<file path="src/rtl/gb_timer_pkg.sv">
// Shared timer definitions: I/O register addresses, TAC clock-select codes
// and the interrupt line index used by the interrupt controller.
package gb_timer_pkg;

  localparam logic [15:0] ADDR_DIV  = 16'hFF04;
  localparam logic [15:0] ADDR_TIMA = 16'hFF05;
  localparam logic [15:0] ADDR_TMA  = 16'hFF06;
  localparam logic [15:0] ADDR_TAC  = 16'hFF07;

  localparam int TIMER_INT = 2;

  // TAC[1:0] picks which system-counter bit clocks TIMA
  typedef enum logic [1:0] {
    SEL_BIT9 = 2'b00,
    SEL_BIT3 = 2'b01,
    SEL_BIT5 = 2'b10,
    SEL_BIT7 = 2'b11
  } tac_sel_e;

endpackage

</file>
<file path="src/rtl/gb_timer_edge.sv">
// Selects the TAC-chosen system-counter bit, gates it with the enable bit and
// emits a one-clock inc pulse on its falling edge. Inputs are the next-state
// counter and TAC so that DIV writes and TAC changes produce the same
// spurious increments as the original hardware.
module gb_timer_edge
  import gb_timer_pkg::*;
(
  input  logic        clock,
  input  logic        reset,
  input  logic [2:0]  tac,
  input  logic [15:0] cnt,
  output logic        inc
);

  logic sel_bit;
  logic sig;
  logic sig_prev;

  // bit-select mux driven by the clock-select field
  always_comb begin
    sel_bit = cnt[9];
    case (tac_sel_e'(tac[1:0]))
      SEL_BIT9: sel_bit = cnt[9];
      SEL_BIT3: sel_bit = cnt[3];
      SEL_BIT5: sel_bit = cnt[5];
      SEL_BIT7: sel_bit = cnt[7];
      default:  sel_bit = cnt[9];
    endcase
  end

  assign sig = tac[2] & sel_bit;
  assign inc = sig_prev & ~sig;

  // history of the gated bit, updated every clock regardless of tick
  always_ff @(posedge clock) begin
    if (reset) sig_prev <= 1'b0;
    else       sig_prev <= sig;
  end

endmodule

</file>
<file path="src/rtl/gb_timer.sv">
// DIV/TIMA/TMA/TAC timer built on a free-running 16-bit system counter.
// TIMA overflow reloads TMA on the same edge and raises a sticky int_req.
module gb_timer
  import gb_timer_pkg::*;
#(
  parameter int CLK_PER_TICK = 1
) (
  input  logic        clock,
  input  logic        reset,
  input  logic [15:0] A,
  input  logic [7:0]  Di,
  output logic [7:0]  Do,
  input  logic        wr_n,
  input  logic        rd_n,
  input  logic        cs,
  output logic        int_req,
  input  logic        int_ack
);

  localparam int PW = (CLK_PER_TICK > 1) ? $clog2(CLK_PER_TICK) : 1;

  logic [PW-1:0] presc, presc_next;
  logic [15:0]   cnt, cnt_next;
  logic [7:0]    tima, tma, tma_eff;
  logic [2:0]    tac, tac_next;
  logic          tick, inc, ovf;
  logic          wr_en, wr_div, wr_tima, wr_tma, wr_tac;
  logic          unused_rd;

  // reads have no side effects, so the read strobe carries no information
  assign unused_rd = rd_n;

  assign wr_en   = cs & ~wr_n;
  assign wr_div  = wr_en & (A == ADDR_DIV);
  assign wr_tima = wr_en & (A == ADDR_TIMA);
  assign wr_tma  = wr_en & (A == ADDR_TMA);
  assign wr_tac  = wr_en & (A == ADDR_TAC);

  assign tick     = (presc == PW'(CLK_PER_TICK - 1));
  assign tac_next = wr_tac ? Di[2:0] : tac;
  assign tma_eff  = wr_tma ? Di : tma;
  assign ovf      = inc & ~wr_tima & (tima == 8'hFF);

  // next-state prescaler and system counter; a DIV write clears both
  always_comb begin
    presc_next = tick ? '0 : presc + PW'(1);
    cnt_next   = tick ? cnt + 16'd1 : cnt;
    if (wr_div) begin
      presc_next = '0;
      cnt_next   = '0;
    end
  end

  gb_timer_edge u_edge (
    .clock (clock),
    .reset (reset),
    .tac   (tac_next),
    .cnt   (cnt_next),
    .inc   (inc)
  );

  // register state: counter, TAC/TMA, TIMA with reload, sticky interrupt
  always_ff @(posedge clock) begin
    if (reset) begin
      presc   <= '0;
      cnt     <= '0;
      tac     <= '0;
      tma     <= '0;
      tima    <= '0;
      int_req <= 1'b0;
    end else begin
      presc <= presc_next;
      cnt   <= cnt_next;
      tac   <= tac_next;
      if (wr_tma) tma <= Di;
      if (wr_tima)  tima <= Di;
      else if (ovf) tima <= tma_eff;
      else if (inc) tima <= tima + 8'd1;
      if (ovf)          int_req <= 1'b1;
      else if (int_ack) int_req <= 1'b0;
    end
  end

  // combinational read mux
  always_comb begin
    Do = 8'hFF;
    if (cs) begin
      case (A)
        ADDR_DIV:  Do = cnt[15:8];
        ADDR_TIMA: Do = tima;
        ADDR_TMA:  Do = tma;
        ADDR_TAC:  Do = {5'b11111, tac};
        default:   Do = 8'hFF;
      endcase
    end
  end

endmodule
</file>
<file path="config.mk">
export PLATFORM = ihp-sg13g2
export DESIGN_NAME = gb_timer
export DESIGN_NICKNAME = d
export VERILOG_FILES = /design/src/rtl/gb_timer_pkg.sv /design/src/rtl/gb_timer_edge.sv /design/src/rtl/gb_timer.sv
export SDC_FILE = /design/constraint.sdc
export NUM_CORES = 1
export LEC_CHECK = 0
export BUFFER_PORTS_ARGS = -buffer_cell sg13g2_buf_2
export CAP_MARGIN = 20
export CORE_MARGIN = 25
export CORE_UTILIZATION = 40
export DETAILED_ROUTE_END_ITERATION = 8
export GPL_TIMING_DRIVEN = 0
export PLACE_DENSITY_LB_ADDON = 0.2
export SKIP_CTS_REPAIR_TIMING = 1
export SYNTH_ARGS = -nofsm -noshare
export SYNTH_HDL_FRONTEND = slang
export SYNTH_SLANG_ARGS = --single-unit
</file>
<file path="constraint.sdc">
create_clock -name clock -period 2 [get_ports clock]
set_clock_uncertainty 0.05 [all_clocks]
set_input_delay 0.3 -clock clock [delete_from_list [all_inputs] [get_ports clock]]
set_output_delay 0.3 -clock clock [all_outputs]
set_load 0.005 [all_outputs]
</file>
-- Word-level counts from Yosys, hierarchy flattened
Cells that the tools add are included.
Widths: inputs -> output; s select.
- bits of input ports: 30
- flip-flop bits (word level): 38
- reduce and logical (&&, ||, !) cells: 5
- bitwise operators: 13
- eq/ne operators: 8
- mux-type cells: 12
- add/sub/neg operators: 3
- operator list (operator ; count):
    $eq 16x16->1 const B ; 4
    $mux 8 ; 5
    $pmux 8 s4 ; 1
    $mux 10 ; 2
    $add 16x1->16 const B ; 1
    $and 1x1->1 ; 9
    $add 8x1->8 const B ; 1
    $eq 8x8->1 const B ; 1
    $eq 2x2->1 const B ; 2
    $not 1->1 ; 4
    $pmux 1 s4 ; 1
    $mux 3 ; 1
    $reduce_bool 3->1 ; 1
    $reduce_or 3->1 ; 1
    $eq 2x1->1 const B ; 1
    $logic_not 2->1 ; 1
    $mux 1 ; 2
    $reduce_bool 2->1 ; 1
    $reduce_or 2->1 ; 1
    $add 1x1->1 const B ; 1

-- Depth between registers and ports, before layout
Gate-level depths: netlist (run 1).
- depth after elaboration: 13
- gate-level depth with buffers: 11
- gate-level depth less buffers: 9

-- Modules after synthesis
A second synthesis (run 1) with hierarchy kept.
- cell total of the unflattened synthesis: 271
- area total of the unflattened synthesis: 4327.3 µm²
- modules (own cells, without submodules) (module ; instances ; cells each ; area each (µm²)):
    gb_timer ; 1 ; 262 ; 4189.4
    gb_timer_edge ; 1 ; 9 ; 137.9

-- Worst setup path after synthesis (run 1)
Ideal clock, no wire load.
- path type: input to register
- start point: input port A[10]
- end point: register tima[7]
- stages on the path: 11
- data required time: 1.823 ns
- library setup time: 0.127 ns
- buffers on the path: 2
- slack: 0.176 ns
- data arrival time: 1.647 ns
- cells stage by stage: and4_1 > nand4_1 > buf_4 > nor3_2 > mux2_2 > a221oi_1 > a21oi_2 > buf_8 > nor4_1 > a21oi_1 > o21ai_1
- word-level cells in the longest chain between the ends: 12
- RTL lines (element ; RTL line ; text):
    start, declared ; gb_timer.sv:10 ; input logic [15:0] A,
    $eq 16x16->1 ; gb_timer.sv:37 ; assign wr_tac = wr_en & (A == ADDR_TAC);
    $and 1x1->1 ; gb_timer.sv:37 ;
    $mux 3 ; gb_timer.sv:40 ; assign tac_next = wr_tac ? Di[2:0] : tac;
    $eq 2x2->1, or another cell as far along ; gb_timer_edge.sv:22 ; case (tac_sel_e'(tac[1:0]))
    $pmux 1 s4 ; gb_timer_edge.sv:22 ;
    $and 1x1->1 ; gb_timer_edge.sv:31 ; assign sig = tac[2] & sel_bit;
    $not 1->1 ; gb_timer_edge.sv:32 ; assign inc = sig_prev & ~sig;
    $and 1x1->1 ; gb_timer_edge.sv:32 ;
    $and 1x1->1 (2 in a row) ; gb_timer.sv:42 ; assign ovf = inc & ~wr_tima & (tima == 8'hFF);
    $mux 8 ; gb_timer.sv:77 ; else if (ovf) tima <= tma_eff;
    $mux 8 ; gb_timer.sv:76 ; if (wr_tima) tima <= Di;
    end signal, assigned ; gb_timer.sv:76 ;
    end signal, assigned ; gb_timer.sv:77 ;
    end signal, assigned ; gb_timer.sv:78 ; else if (inc) tima <= tima + 8'd1;
    end, declared ; gb_timer.sv:24 ; logic [7:0] tima, tma, tma_eff;
Several ways; a longest one is shown, not always the timed one.
A chain may end at the register's enable or synchronous reset.

-- Worst setup path in the final report (run 1)
- start point: input port A[6]
- end point: register tima[7]
Same word-level chain as after synthesis.

==> results.md, run 1 <==
| Quantity | Value |
|---|---|
| Data required time at the worst endpoint | 2.05 ns |
| Maximum fanout count along the critical path | 8 |
| Transition at the pin with the smallest max-transition slack | 0.382 ns |
| FF-to-FF setup slack | 0.13 ns |
| Cell area after placement | 5000 um^2 |
| Largest area contributor in the synthesized netlist | dfrbpq_1 |
| Hold Crit Start | Di[3] |
| Post-detailed-route wirelength per cell | 23.9 um |
| First-iteration detailed-routing DRC count | 170 |
| Global-route wire length before repair | 14600 um |
| Root cell of the clock tree | buf_4 |
| Beginning of the worst register-to-register path | cnt[1] |
| Crit path capture type | register |
| Number of max-fanout violations in the final report | 0 |
| Layout Utilization | 49.4% |
| Worst endpoint data arrival time | 1.92 ns |
| Gr usage total | 5.47% |
| Outcome | complete, no violations |
| Residual DRC count | 0 |
| GR Overflow Total | 0 |
| Type of the worst setup path | input pin to register |
| Die area | 23800 um^2 |
| Core outline area | 10600 um^2 |
| Syn Std Cell Area | 4360 um^2 |
| Worst voltage drop across the vdd grid | 5340 uV |
| Number of core rows | 27 |
| Worst rel slew slack | 84.8% |
| Initial DRT Pass Iterations | 4 |
| Type of the worst min-delay path | input pin to register |
| Via count | 2237 |
| Number of cells in the finished layout apart from fillers | 391 |
| Portion of the post-synthesis area used by sequential elements | 42.7% |
| Worst hold margin | 0.187 ns |
| Routed vias/inst | 5.72 |
| Fraction of post-synthesis cell area in the top cell type by area | 42.7% |
| Vias in the first global route | 2335 |
| Count of H-tree levels built during CTS | 3 |
| Floorplan die height | 154 um |
| Maximum buffer depth of the clock tree | 2 |
| Tap cell instance count | 0 |
| Hold-critical path depth | 3 |
| Source-to-sink clock delay at the later pin of the worst-skew pair | 0.23 ns |
| Power per cell area | 278 nW/um^2 |
| Detailed Route WL | 9350 um |
| Hold-critical path endpoint | tima[3] |
| Count of warnings emitted by yosys | 1 |
| Leakage dissipation | 349 nW |
| Initial Util | 41.2% |
| #FFs+latches synth | 38 |
| Share of the clock period used by the worst path | 93.4% |
| Clock Sinks | 38 |
| Hold violation total from the final report | 0 |
| Average footprint of a synthesized cell | 14.9 um^2 |
| Count of mapped cells out of synthesis | 293 |
| Nature of the critical path startpoint | input pin |
| Timing-limited maximum frequency | 535 MHz |
| Clock tree from TritonCTS | built |
| Final GP Congestion | 0.565 |
| Synth top area cells | dfrbpq_1 (43%), nand2_1 (6.8%), nor2_1 (4.8%) |
| Remaining antenna violation count after routing | 0 |
| Cells on worst reg2reg path | 11 |
| Layout Nets | 421 |
| Clock Pin Slew Worst Setup and Hold Paths | 0.04 ns |
| Relative area change from synthesis to final layout | 19.9% |
| Destination of the worst register-to-register timing path | tima[2] |
| Initial antenna violation count | 0 |
| Post-synthesis cell type count | 39 |
| Die width | 154 um |
| Reported max-cap violation count | 0 |
| Antenna diode count | 0 |
| Max Transition Viols Final | 0 |
| IO buf count | 36 |
| Largest net degree at the start of global routing | 9 |
| Count of placed standard cells including taps | 373 |
| Number of clock buffers inserted by TritonCTS | 9 |
| Total non-filler cell area in the finished layout | 5230 um^2 |
| Post-layout min period | 1.87 ns |
| Proportion of layout cells with a drive suffix above 1 | 16.4% |
| Final count of negative-setup-slack endpoints | 0 |
| HPWL after DPL | 7430 um |
| Count of filler cells inserted in the layout | 655 |
| Unrepaired setup endpoints after global routing | false |
| I/O pin count | 39 |
## power by group
part	switching (mW)	internal [mW]	total (mW)
clock network	0.185	0.168	0.353
logic	0.0426	0.0262	0.0688
registers	0.00190	1.03	1.03
## how the worst max path moves through the flow
stage / to / start / depth (start not counted) / slack (ns)
after floorplan: tima[7] / A[10] / 11 / 0.18
after detailed placement: tima[7] / A[6] / 13 / -0.25
after global placement: tima[7] / A[6] / 12 / -0.04
after global routing: tima[3] / cnt[1] / 12 / 0.03
final: tima[7] / A[6] / 13 / 0.13
after CTS: tima[2] / cnt[1] / 11 / -0.04
## state kept, by name, summed over array words and instances (netlist names)
register and flops:
cnt 16, tma 8, u_edge.sig_prev 1, presc 1
tima 8, tac 3, int_req 1
## through the flow
step | power (mW) | setup WS (ns) | setup TNS [ns]
2_1_floorplan | 1.08 | 0.176 | 0
3_3_place_gp | 1.11 | -0.0439 | -0.125
3_5_place_dp | 1.11 | -0.249 | -1.33
4_1_cts | 1.47 | -0.0427 | -0.137
5_1_grt | 1.52 | 0.0290 | 0
6_report | 1.45 | 0.132 | 0
## critical path, cell delays in order
cell and delay (ns):
buf_2 0.06, nor4_2 0.15, nand4_1 0.14, buf_4 0.13
nor3_2 0.12, mux2_2 0.22, a221oi_1 0.16, a21oi_2 0.14
buf_8 0.11, buf_2 0.13, nor4_1 0.15, a21oi_1 0.06
o21ai_1 0.04
## kinds of logic after synthesis
kind of cell	count (synthesis)	synth area share [%]
flops	38	42.7
buf+inv	30	5.04
mux	10	4.21
xor+xnor	12	4.00
compound gates	47	10.9
other cells	2	0.333
simple gates	154	32.8
## cell usage after synthesis
cell type and n:
mux2_2 1, nand3b_1 2, or3_2 1, nand2_1 41
nor2_2 1, tiehi 1, o21ai_1 22, a221oi_1 5
buf_8 1, nor2_1 29, inv_1 17, buf_4 2
and4_1 5, and2_1 15, mux2_1 9, tielo 1
nand4_1 12, buf_1 9, or2_1 1, nor4_1 6
xor2_1 5, nor4_2 4, dfrbpq_1 38, a21o_1 2
a21oi_2 1, nor2b_2 1, nor3_2 1, a21oi_1 13
nor3_1 7, or4_1 2, nand2b_1 6, xnor2_1 7
nor2b_1 5, and3_1 1, nand2b_2 1, nand3_1 12
a22oi_1 4, buf_2 1, or3_1 1
## cells in the final DEF, fill, tap and decap left out, types with 4 or more instances in the layout
master    netlist  layout
and4_1          5       5
nand4_1        12      12
buf_1           9      22
nand2_1        41      41
o21ai_1        22      22
a22oi_1         4       4
nor4_2          4       6
tiehi           1      38
a21oi_1        13      13
nor2b_1         5       5
nor4_1          6       4
xor2_1          5       5
nor2_1         29      29
xnor2_1         7       7
mux2_1          9       9
buf_4           2      11
dfrbpq_1       38      38
nand2b_1        6       6
nand3_1        12      12
buf_2           1      38
a221oi_1        5       5
and2_1         15      15
nor3_1          7       6
inv_1          17      19
## area by class of cell
cell class / instances / area [um^2] / share of cell area [%]
inverter: 17 / 92.5 / 1.77
sequential: 38 / 1860 / 35.6
multi-input combinational: 223 / 2290 / 43.8
buffer: 13 / 127 / 2.43
tie: 39 / 283 / 5.42
clock buffer: 9 / 131 / 2.50
clock inverter: 2 / 10.9 / 0.208
timing repair buffer: 50 / 430 / 8.23
## per-layer routing
metal	up-vias	global-route usage (%)	wire length, um
Metal3	54	9.75	4710
Metal4	0	0.0191	270
Metal5	-	0	0
Metal1	1198	-	-
Metal2	985	12.4	4370
Power figures use the tool's default switching activity.
==> inputs of run 2 (changes only) <==
--- a/config.mk
+++ b/config.mk
@@ -11,7 +11,6 @@
 export CORE_UTILIZATION = 40
 export DETAILED_ROUTE_END_ITERATION = 8
 export GPL_TIMING_DRIVEN = 0
-export PLACE_DENSITY_LB_ADDON = 0.2
 export SKIP_CTS_REPAIR_TIMING = 1
 export SYNTH_ARGS = -nofsm -noshare
 export SYNTH_HDL_FRONTEND = slang
==> results.md, run 2 (synthesized netlist as in run 1, its figures left out) <==
| Quantity | Value |
|---|---|
| Initial antenna violation count | 0 |
| Antenna diode count | 0 |
| Post-detailed-route wirelength per cell | 23.5 um |
| Leakage dissipation | 349 nW |
| Timing-limited maximum frequency | 538 MHz |
| Routed vias/inst | 5.64 |
| Outcome | complete, no violations |
| Post-place setup slack | -0.248 ns |
| Max Transition Viols Final | 0 |
| Count of H-tree levels built during CTS | 3 |
| Worst endpoint data arrival time | 1.90 ns |
| Final count of negative-setup-slack endpoints | 0 |
| Worst voltage drop across the vdd grid | 2290 uV |
| Combinational group share of total power | 4.7% |
| Cells on worst reg2reg path | 11 |
| Sw Pwr | 0.224 mW |
| Hold-critical path endpoint | tima[3] |
| Largest reg by FF count | cnt |
| Maximum buffer depth of the clock tree | 2 |
| Maximum fanout count along the critical path | 8 |
| Data required time at the worst endpoint | 2.04 ns |
| Clock tree from TritonCTS | built |
| Type of the worst setup path | register to register |
| Die width | 154 um |
| Transition at the pin with the smallest max-transition slack | 0.445 ns |
| Power per cell area | 277 nW/um^2 |
| Proportion of layout cells with a drive suffix above 1 | 16.0% |
| Type of the worst min-delay path | input pin to register |
| Most used cells in the layout excluding fill and tap cells | nand2_1 (41), buf_2 (38), dfrbpq_1 (38), tiehi (38), nor2_1 (29) |
| Clock power frac | 24.1% |
| GR Overflow Total | 0 |
| Initial Util | 41.2% |
| HPWL after DPL | 7340 um |
| Final WS setup | 0.140 ns |
| Residual DRC count | 0 |
| First-iteration detailed-routing DRC count | 135 |
| Global-route wire length before repair | 14200 um |
| Worst rel slew slack | 82.3% |
| Die area | 23800 um^2 |
| Reported max-cap violation count | 0 |
| Vias in the first global route | 2319 |
| Relative area change from synthesis to final layout | 20.0% |
| Worst hold margin | 0.188 ns |
| Layout Nets | 423 |
| Number of clock buffers inserted by TritonCTS | 9 |
| Beginning of the worst register-to-register path | cnt[1] |
| Sw Share | 15.5% |
| Hold Crit Start | Di[3] |
| Crit path capture type | register |
| Via count | 2216 |
| Layout Utilization | 49.4% |
| Final GP Congestion | 0.550 |
| Share of the clock period used by the worst path | 93.0% |
| Flop pwr share | 71.2% |
| Power Internal | 1.22 mW |
| Most common cell after layout, fill and taps aside | nand2_1 |
| Hold violation total from the final report | 0 |
| Remaining antenna violation count after routing | 0 |
| I/O pin count | 39 |
| Gr usage total | 5.33% |
| FF-to-FF setup slack | 0.14 ns |
| Largest net degree at the start of global routing | 9 |
| Clock Sinks | 38 |
| Biggest regs | cnt: 16 flops, tima: 8 flops, tma: 8 flops |
| Source-to-sink clock delay at the later pin of the worst-skew pair | 0.23 ns |
| Post-layout min period | 1.86 ns |
| Core outline area | 10600 um^2 |
| Hold-critical path depth | 3 |
| Floorplan die height | 154 um |
| Largest register FFs | 16 |
| Tap cell instance count | 0 |
| IO buf count | 36 |
| Destination of the worst register-to-register timing path | tima[2] |
| Number of max-fanout violations in the final report | 0 |
| Clock Pin Slew Worst Setup and Hold Paths | 0.04 ns |
| Root cell of the clock tree | buf_4 |
| Initial DRT Pass Iterations | 4 |
| Nature of the critical path startpoint | register |
| Detailed Route WL | 9230 um |
| Number of core rows | 27 |
[run 2: metal layers]
layer   global-route usage (%)  wire length (um)
Metal2                    12.1              4510
Metal4                       0               154
Metal3                    9.51              4560
Metal5                       0                 2
[run 2: cell type report]
| cell class | instances | area [um^2] |
|---|---|---|
| Buffer | 13 | 127 |
| Clock buffer | 9 | 131 |
| Clock inverter | 2 | 10.9 |
| Fill cell | 650 | 5350 |
| Inverter | 17 | 92.5 |
| Multi-Input combinational cell | 223 | 2270 |
| Sequential cell | 38 | 1860 |
| Tie cell | 39 | 283 |
| Timing Repair Buffer | 52 | 452 |
[run 2: power by group through the flow]
| stage | Combinational, mW | Sequential, mW | Clock [mW] |
|---|---|---|---|
| after floorplan | 0.0343 | 1.04 | 0 |
| final | 0.0683 | 1.03 | 0.348 |
| after global routing | 0.0766 | 1.03 | 0.399 |
| after global placement | 0.0637 | 1.04 | 0 |
| after CTS | 0.0669 | 1.03 | 0.362 |
| after detailed placement | 0.0667 | 1.04 | 0 |
[run 2: worst max-delay path by stage]
stage	start	end	slack (ns)	cells after the start
detailed placement	A[6]	tima[7]	-0.25	13
CTS	cnt[1]	tima[2]	-0.05	11
global route	cnt[1]	tima[2]	-0.01	11
floorplan	A[10]	tima[7]	0.18	11
global placement	A[6]	tima[7]	-0.04	12
finish	cnt[1]	tima[2]	0.14	11
[run 2: stage by stage]
stage                     setup TNS, ns  power, mW  instance area (um^2)  instances
after floorplan                       0       1.08                  4620        330
after global placement          -0.0857       1.11                  4950        366
after detailed placement          -1.38       1.11                  5000        373
after CTS                        -0.155       1.46                  5140        384
after global routing            -0.0155       1.51                  5230        393
final                                 0       1.45                  5230        393
[run 2: critical path: stages, from the launching register on]
cell      delay [ns]
dfrbpq_1        0.21
nand3b_1        0.10
buf_4           0.11
or4_1           0.22
nor4_2          0.19
nor4_1          0.08
or3_2           0.19
a21oi_2         0.13
buf_8           0.11
buf_4           0.11
o21ai_1         0.07
a221oi_1        0.15
==> inputs of run 3 (changes only) <==
--- a/config.mk
+++ b/config.mk
@@ -7,6 +7,7 @@
 export LEC_CHECK = 0
 export BUFFER_PORTS_ARGS = -buffer_cell sg13g2_buf_2
 export CAP_MARGIN = 20
+export CORE_ASPECT_RATIO = 2
 export CORE_MARGIN = 25
 export CORE_UTILIZATION = 40
 export DETAILED_ROUTE_END_ITERATION = 8
==> results.md, run 3 (synthesized netlist as in run 1, its figures left out) <==
| Quantity | Value |
|---|---|
| Nature of the critical path startpoint | input pin |
| Series of cell instances along the critical path | buf_2 -> and4_1 -> nand4_1 -> buf_4 -> nor3_2 -> mux2_2 -> a221oi_1 -> a21oi_2 -> buf_1 -> nor2_2 -> or3_1 -> and4_1 |
| Biggest regs | cnt: 16 flops, tima: 8 flops, tma: 8 flops |
| Crit-path max cell delay | 0.22 ns |
| Clock Sinks | 38 |
| Antenna diode count | 0 |
| Core outline area | 10500 um^2 |
| Proportion of layout cells with a drive suffix above 1 | 16.6% |
| Most used cells in the layout excluding fill and tap cells | nand2_1 (41), buf_2 (38), dfrbpq_1 (38), tiehi (38), nor2_1 (29) |
| Most common cell after layout, fill and taps aside | nand2_1 |
| Share of the clock period used by the worst path | 95.5% |
| Layout Utilization | 51.2% |
| Final count of negative-setup-slack endpoints | 0 |
| GR Overflow Total | 0 |
| Count of H-tree levels built during CTS | 3 |
| Clock Pin Slew Worst Setup and Hold Paths | 0.03 ns |
| Reported max-cap violation count | 0 |
| Global-route wire length before repair | 14700 um |
| Routed vias/inst | 5.84 |
| Number of core rows | 38 |
| Post-place setup slack | -0.262 ns |
| Worst endpoint data arrival time | 1.92 ns |
| Count of placed standard cells including taps | 373 |
| Family of cells with the greatest summed delay on the critical path | simple AND/OR/NAND/NOR gates |
| First-iteration detailed-routing DRC count | 135 |
| Remaining antenna violation count after routing | 0 |
| Source-to-sink clock delay at the later pin of the worst-skew pair | 0.17 ns |
| Tap cell instance count | 0 |
| Final TNS setup | 0 ns |
| Power per cell area | 307 nW/um^2 |
| Die area | 24500 um^2 |
| Number of clock buffers inserted by TritonCTS | 9 |
| Maximum fanout count along the critical path | 5 |
| Detailed Route WL | 9820 um |
| Library cell appearing most often on the critical path | and4_1 |
| Crit path capture type | register |
| Total power of the final layout | 1.65 mW |
| Worst voltage drop across the vdd grid | 3230 uV |
| Number of cells in the finished layout apart from fillers | 397 |
| Residual DRC count | 0 |
| Initial antenna violation count | 0 |
| IO buf count | 36 |
| Final WS setup | 0.0897 ns |
| Timing-limited maximum frequency | 523 MHz |
| Relative area change from synthesis to final layout | 23.2% |
| HPWL after DPL | 7970 um |
| Crit path max-delay cell type | mux2_2 |
| I/O pin count | 39 |
| Largest net degree at the start of global routing | 9 |
| Number of max-fanout violations in the final report | 0 |
| Maximum buffer depth of the clock tree | 2 |
| Post-detailed-route wirelength per cell | 24.7 um |
| Floorplan die height | 198 um |
| Worst rel slew slack | 84.1% |
| Hold violation total from the final report | 0 |
| Vias in the first global route | 2147 |
| Layout Nets | 427 |
| Initial Util | 41.6% |
| Final GP Congestion | 0.482 |
| Initial DRT Pass Iterations | 4 |
| Largest reg by FF count | cnt |
| Clock tree from TritonCTS | built |
| Max Transition Viols Final | 0 |
| Leakage dissipation | 339 nW |
| Transition at the pin with the smallest max-transition slack | 0.399 ns |
| Data required time at the worst endpoint | 2.00 ns |
| Largest register FFs | 16 |
| Via count | 2318 |
| Type of the worst setup path | input pin to register |
| Worst path buffer plus inverter count | 3 |
| Die width | 124 um |
| Type of the worst min-delay path | input pin to register |
| Gr usage total | 5.59% |
| Root cell of the clock tree | buf_8 |
| Post-layout min period | 1.91 ns |
| Outcome | complete, no violations |
run 3: cell types whose count changed in the layout (fill, tap and decap cells not counted):
cell / previous run / this run
buf_1: 23 / 27
buf_4: 12 / 3
buf_8: 1 / 10
nor3_1: 7 / 5
nor3_2: 1 / 3
nor4_1: 5 / 4
nor4_2: 5 / 6
run 3: path summary, 6_finish.rpt:
check	slack [ns]	cells after the start	start	to
worst min register to register	0.26	2	cnt[0]	cnt[0]
worst min-delay path	0.25	3	Di[5]	tima[5]
worst max register to register	0.13	10	cnt[0]	tima[2]
worst max-delay path	0.09	12	A[10]	tima[4]
run 3: layer usage:
metal / wire [um] / vias to the layer above / global-route usage, % / share of wire (%)
Metal5: 53 / - / 0 / 0.54
Metal4: 984 / 4 / 0.547 / 10
Metal3: 3140 / 105 / 6.46 / 32
Metal2: 5640 / 992 / 16.7 / 57
Metal1: - / 1217 / - / -
run 3: stage by stage:
step	hold WS (ns)	cell area, um^2
floorplan	0.237	4620
global placement	0.249	4950
detailed placement	0.257	5000
CTS	0.240	5230
global route	0.240	5370
finish	0.254	5370
run 3: cell type report:
class                           instances  area, um^2
Sequential cell                        38        1860
Tie cell                               39         283
Multi-Input combinational cell        223        2300
Clock inverter                          2        10.9
Fill cell                             628        5110
Clock buffer                            9         212
Inverter                               17        92.5
Timing Repair Buffer                   56         481
Buffer                                 13         127
run 3: report_power, final:
| group | switching [mW] | internal [mW] |
|---|---|---|
| Sequential | 0.00199 | 1.03 |
| Combinational | 0.0433 | 0.0262 |
| Clock | 0.209 | 0.333 |
run 3: tightest hold or removal path: cells and delay by family:
family                 cells  cell delay, ns
buffers and inverters      1            0.07
and+or+nand+nor            1            0.04
AOI/OAI and AO/OA          1            0.04
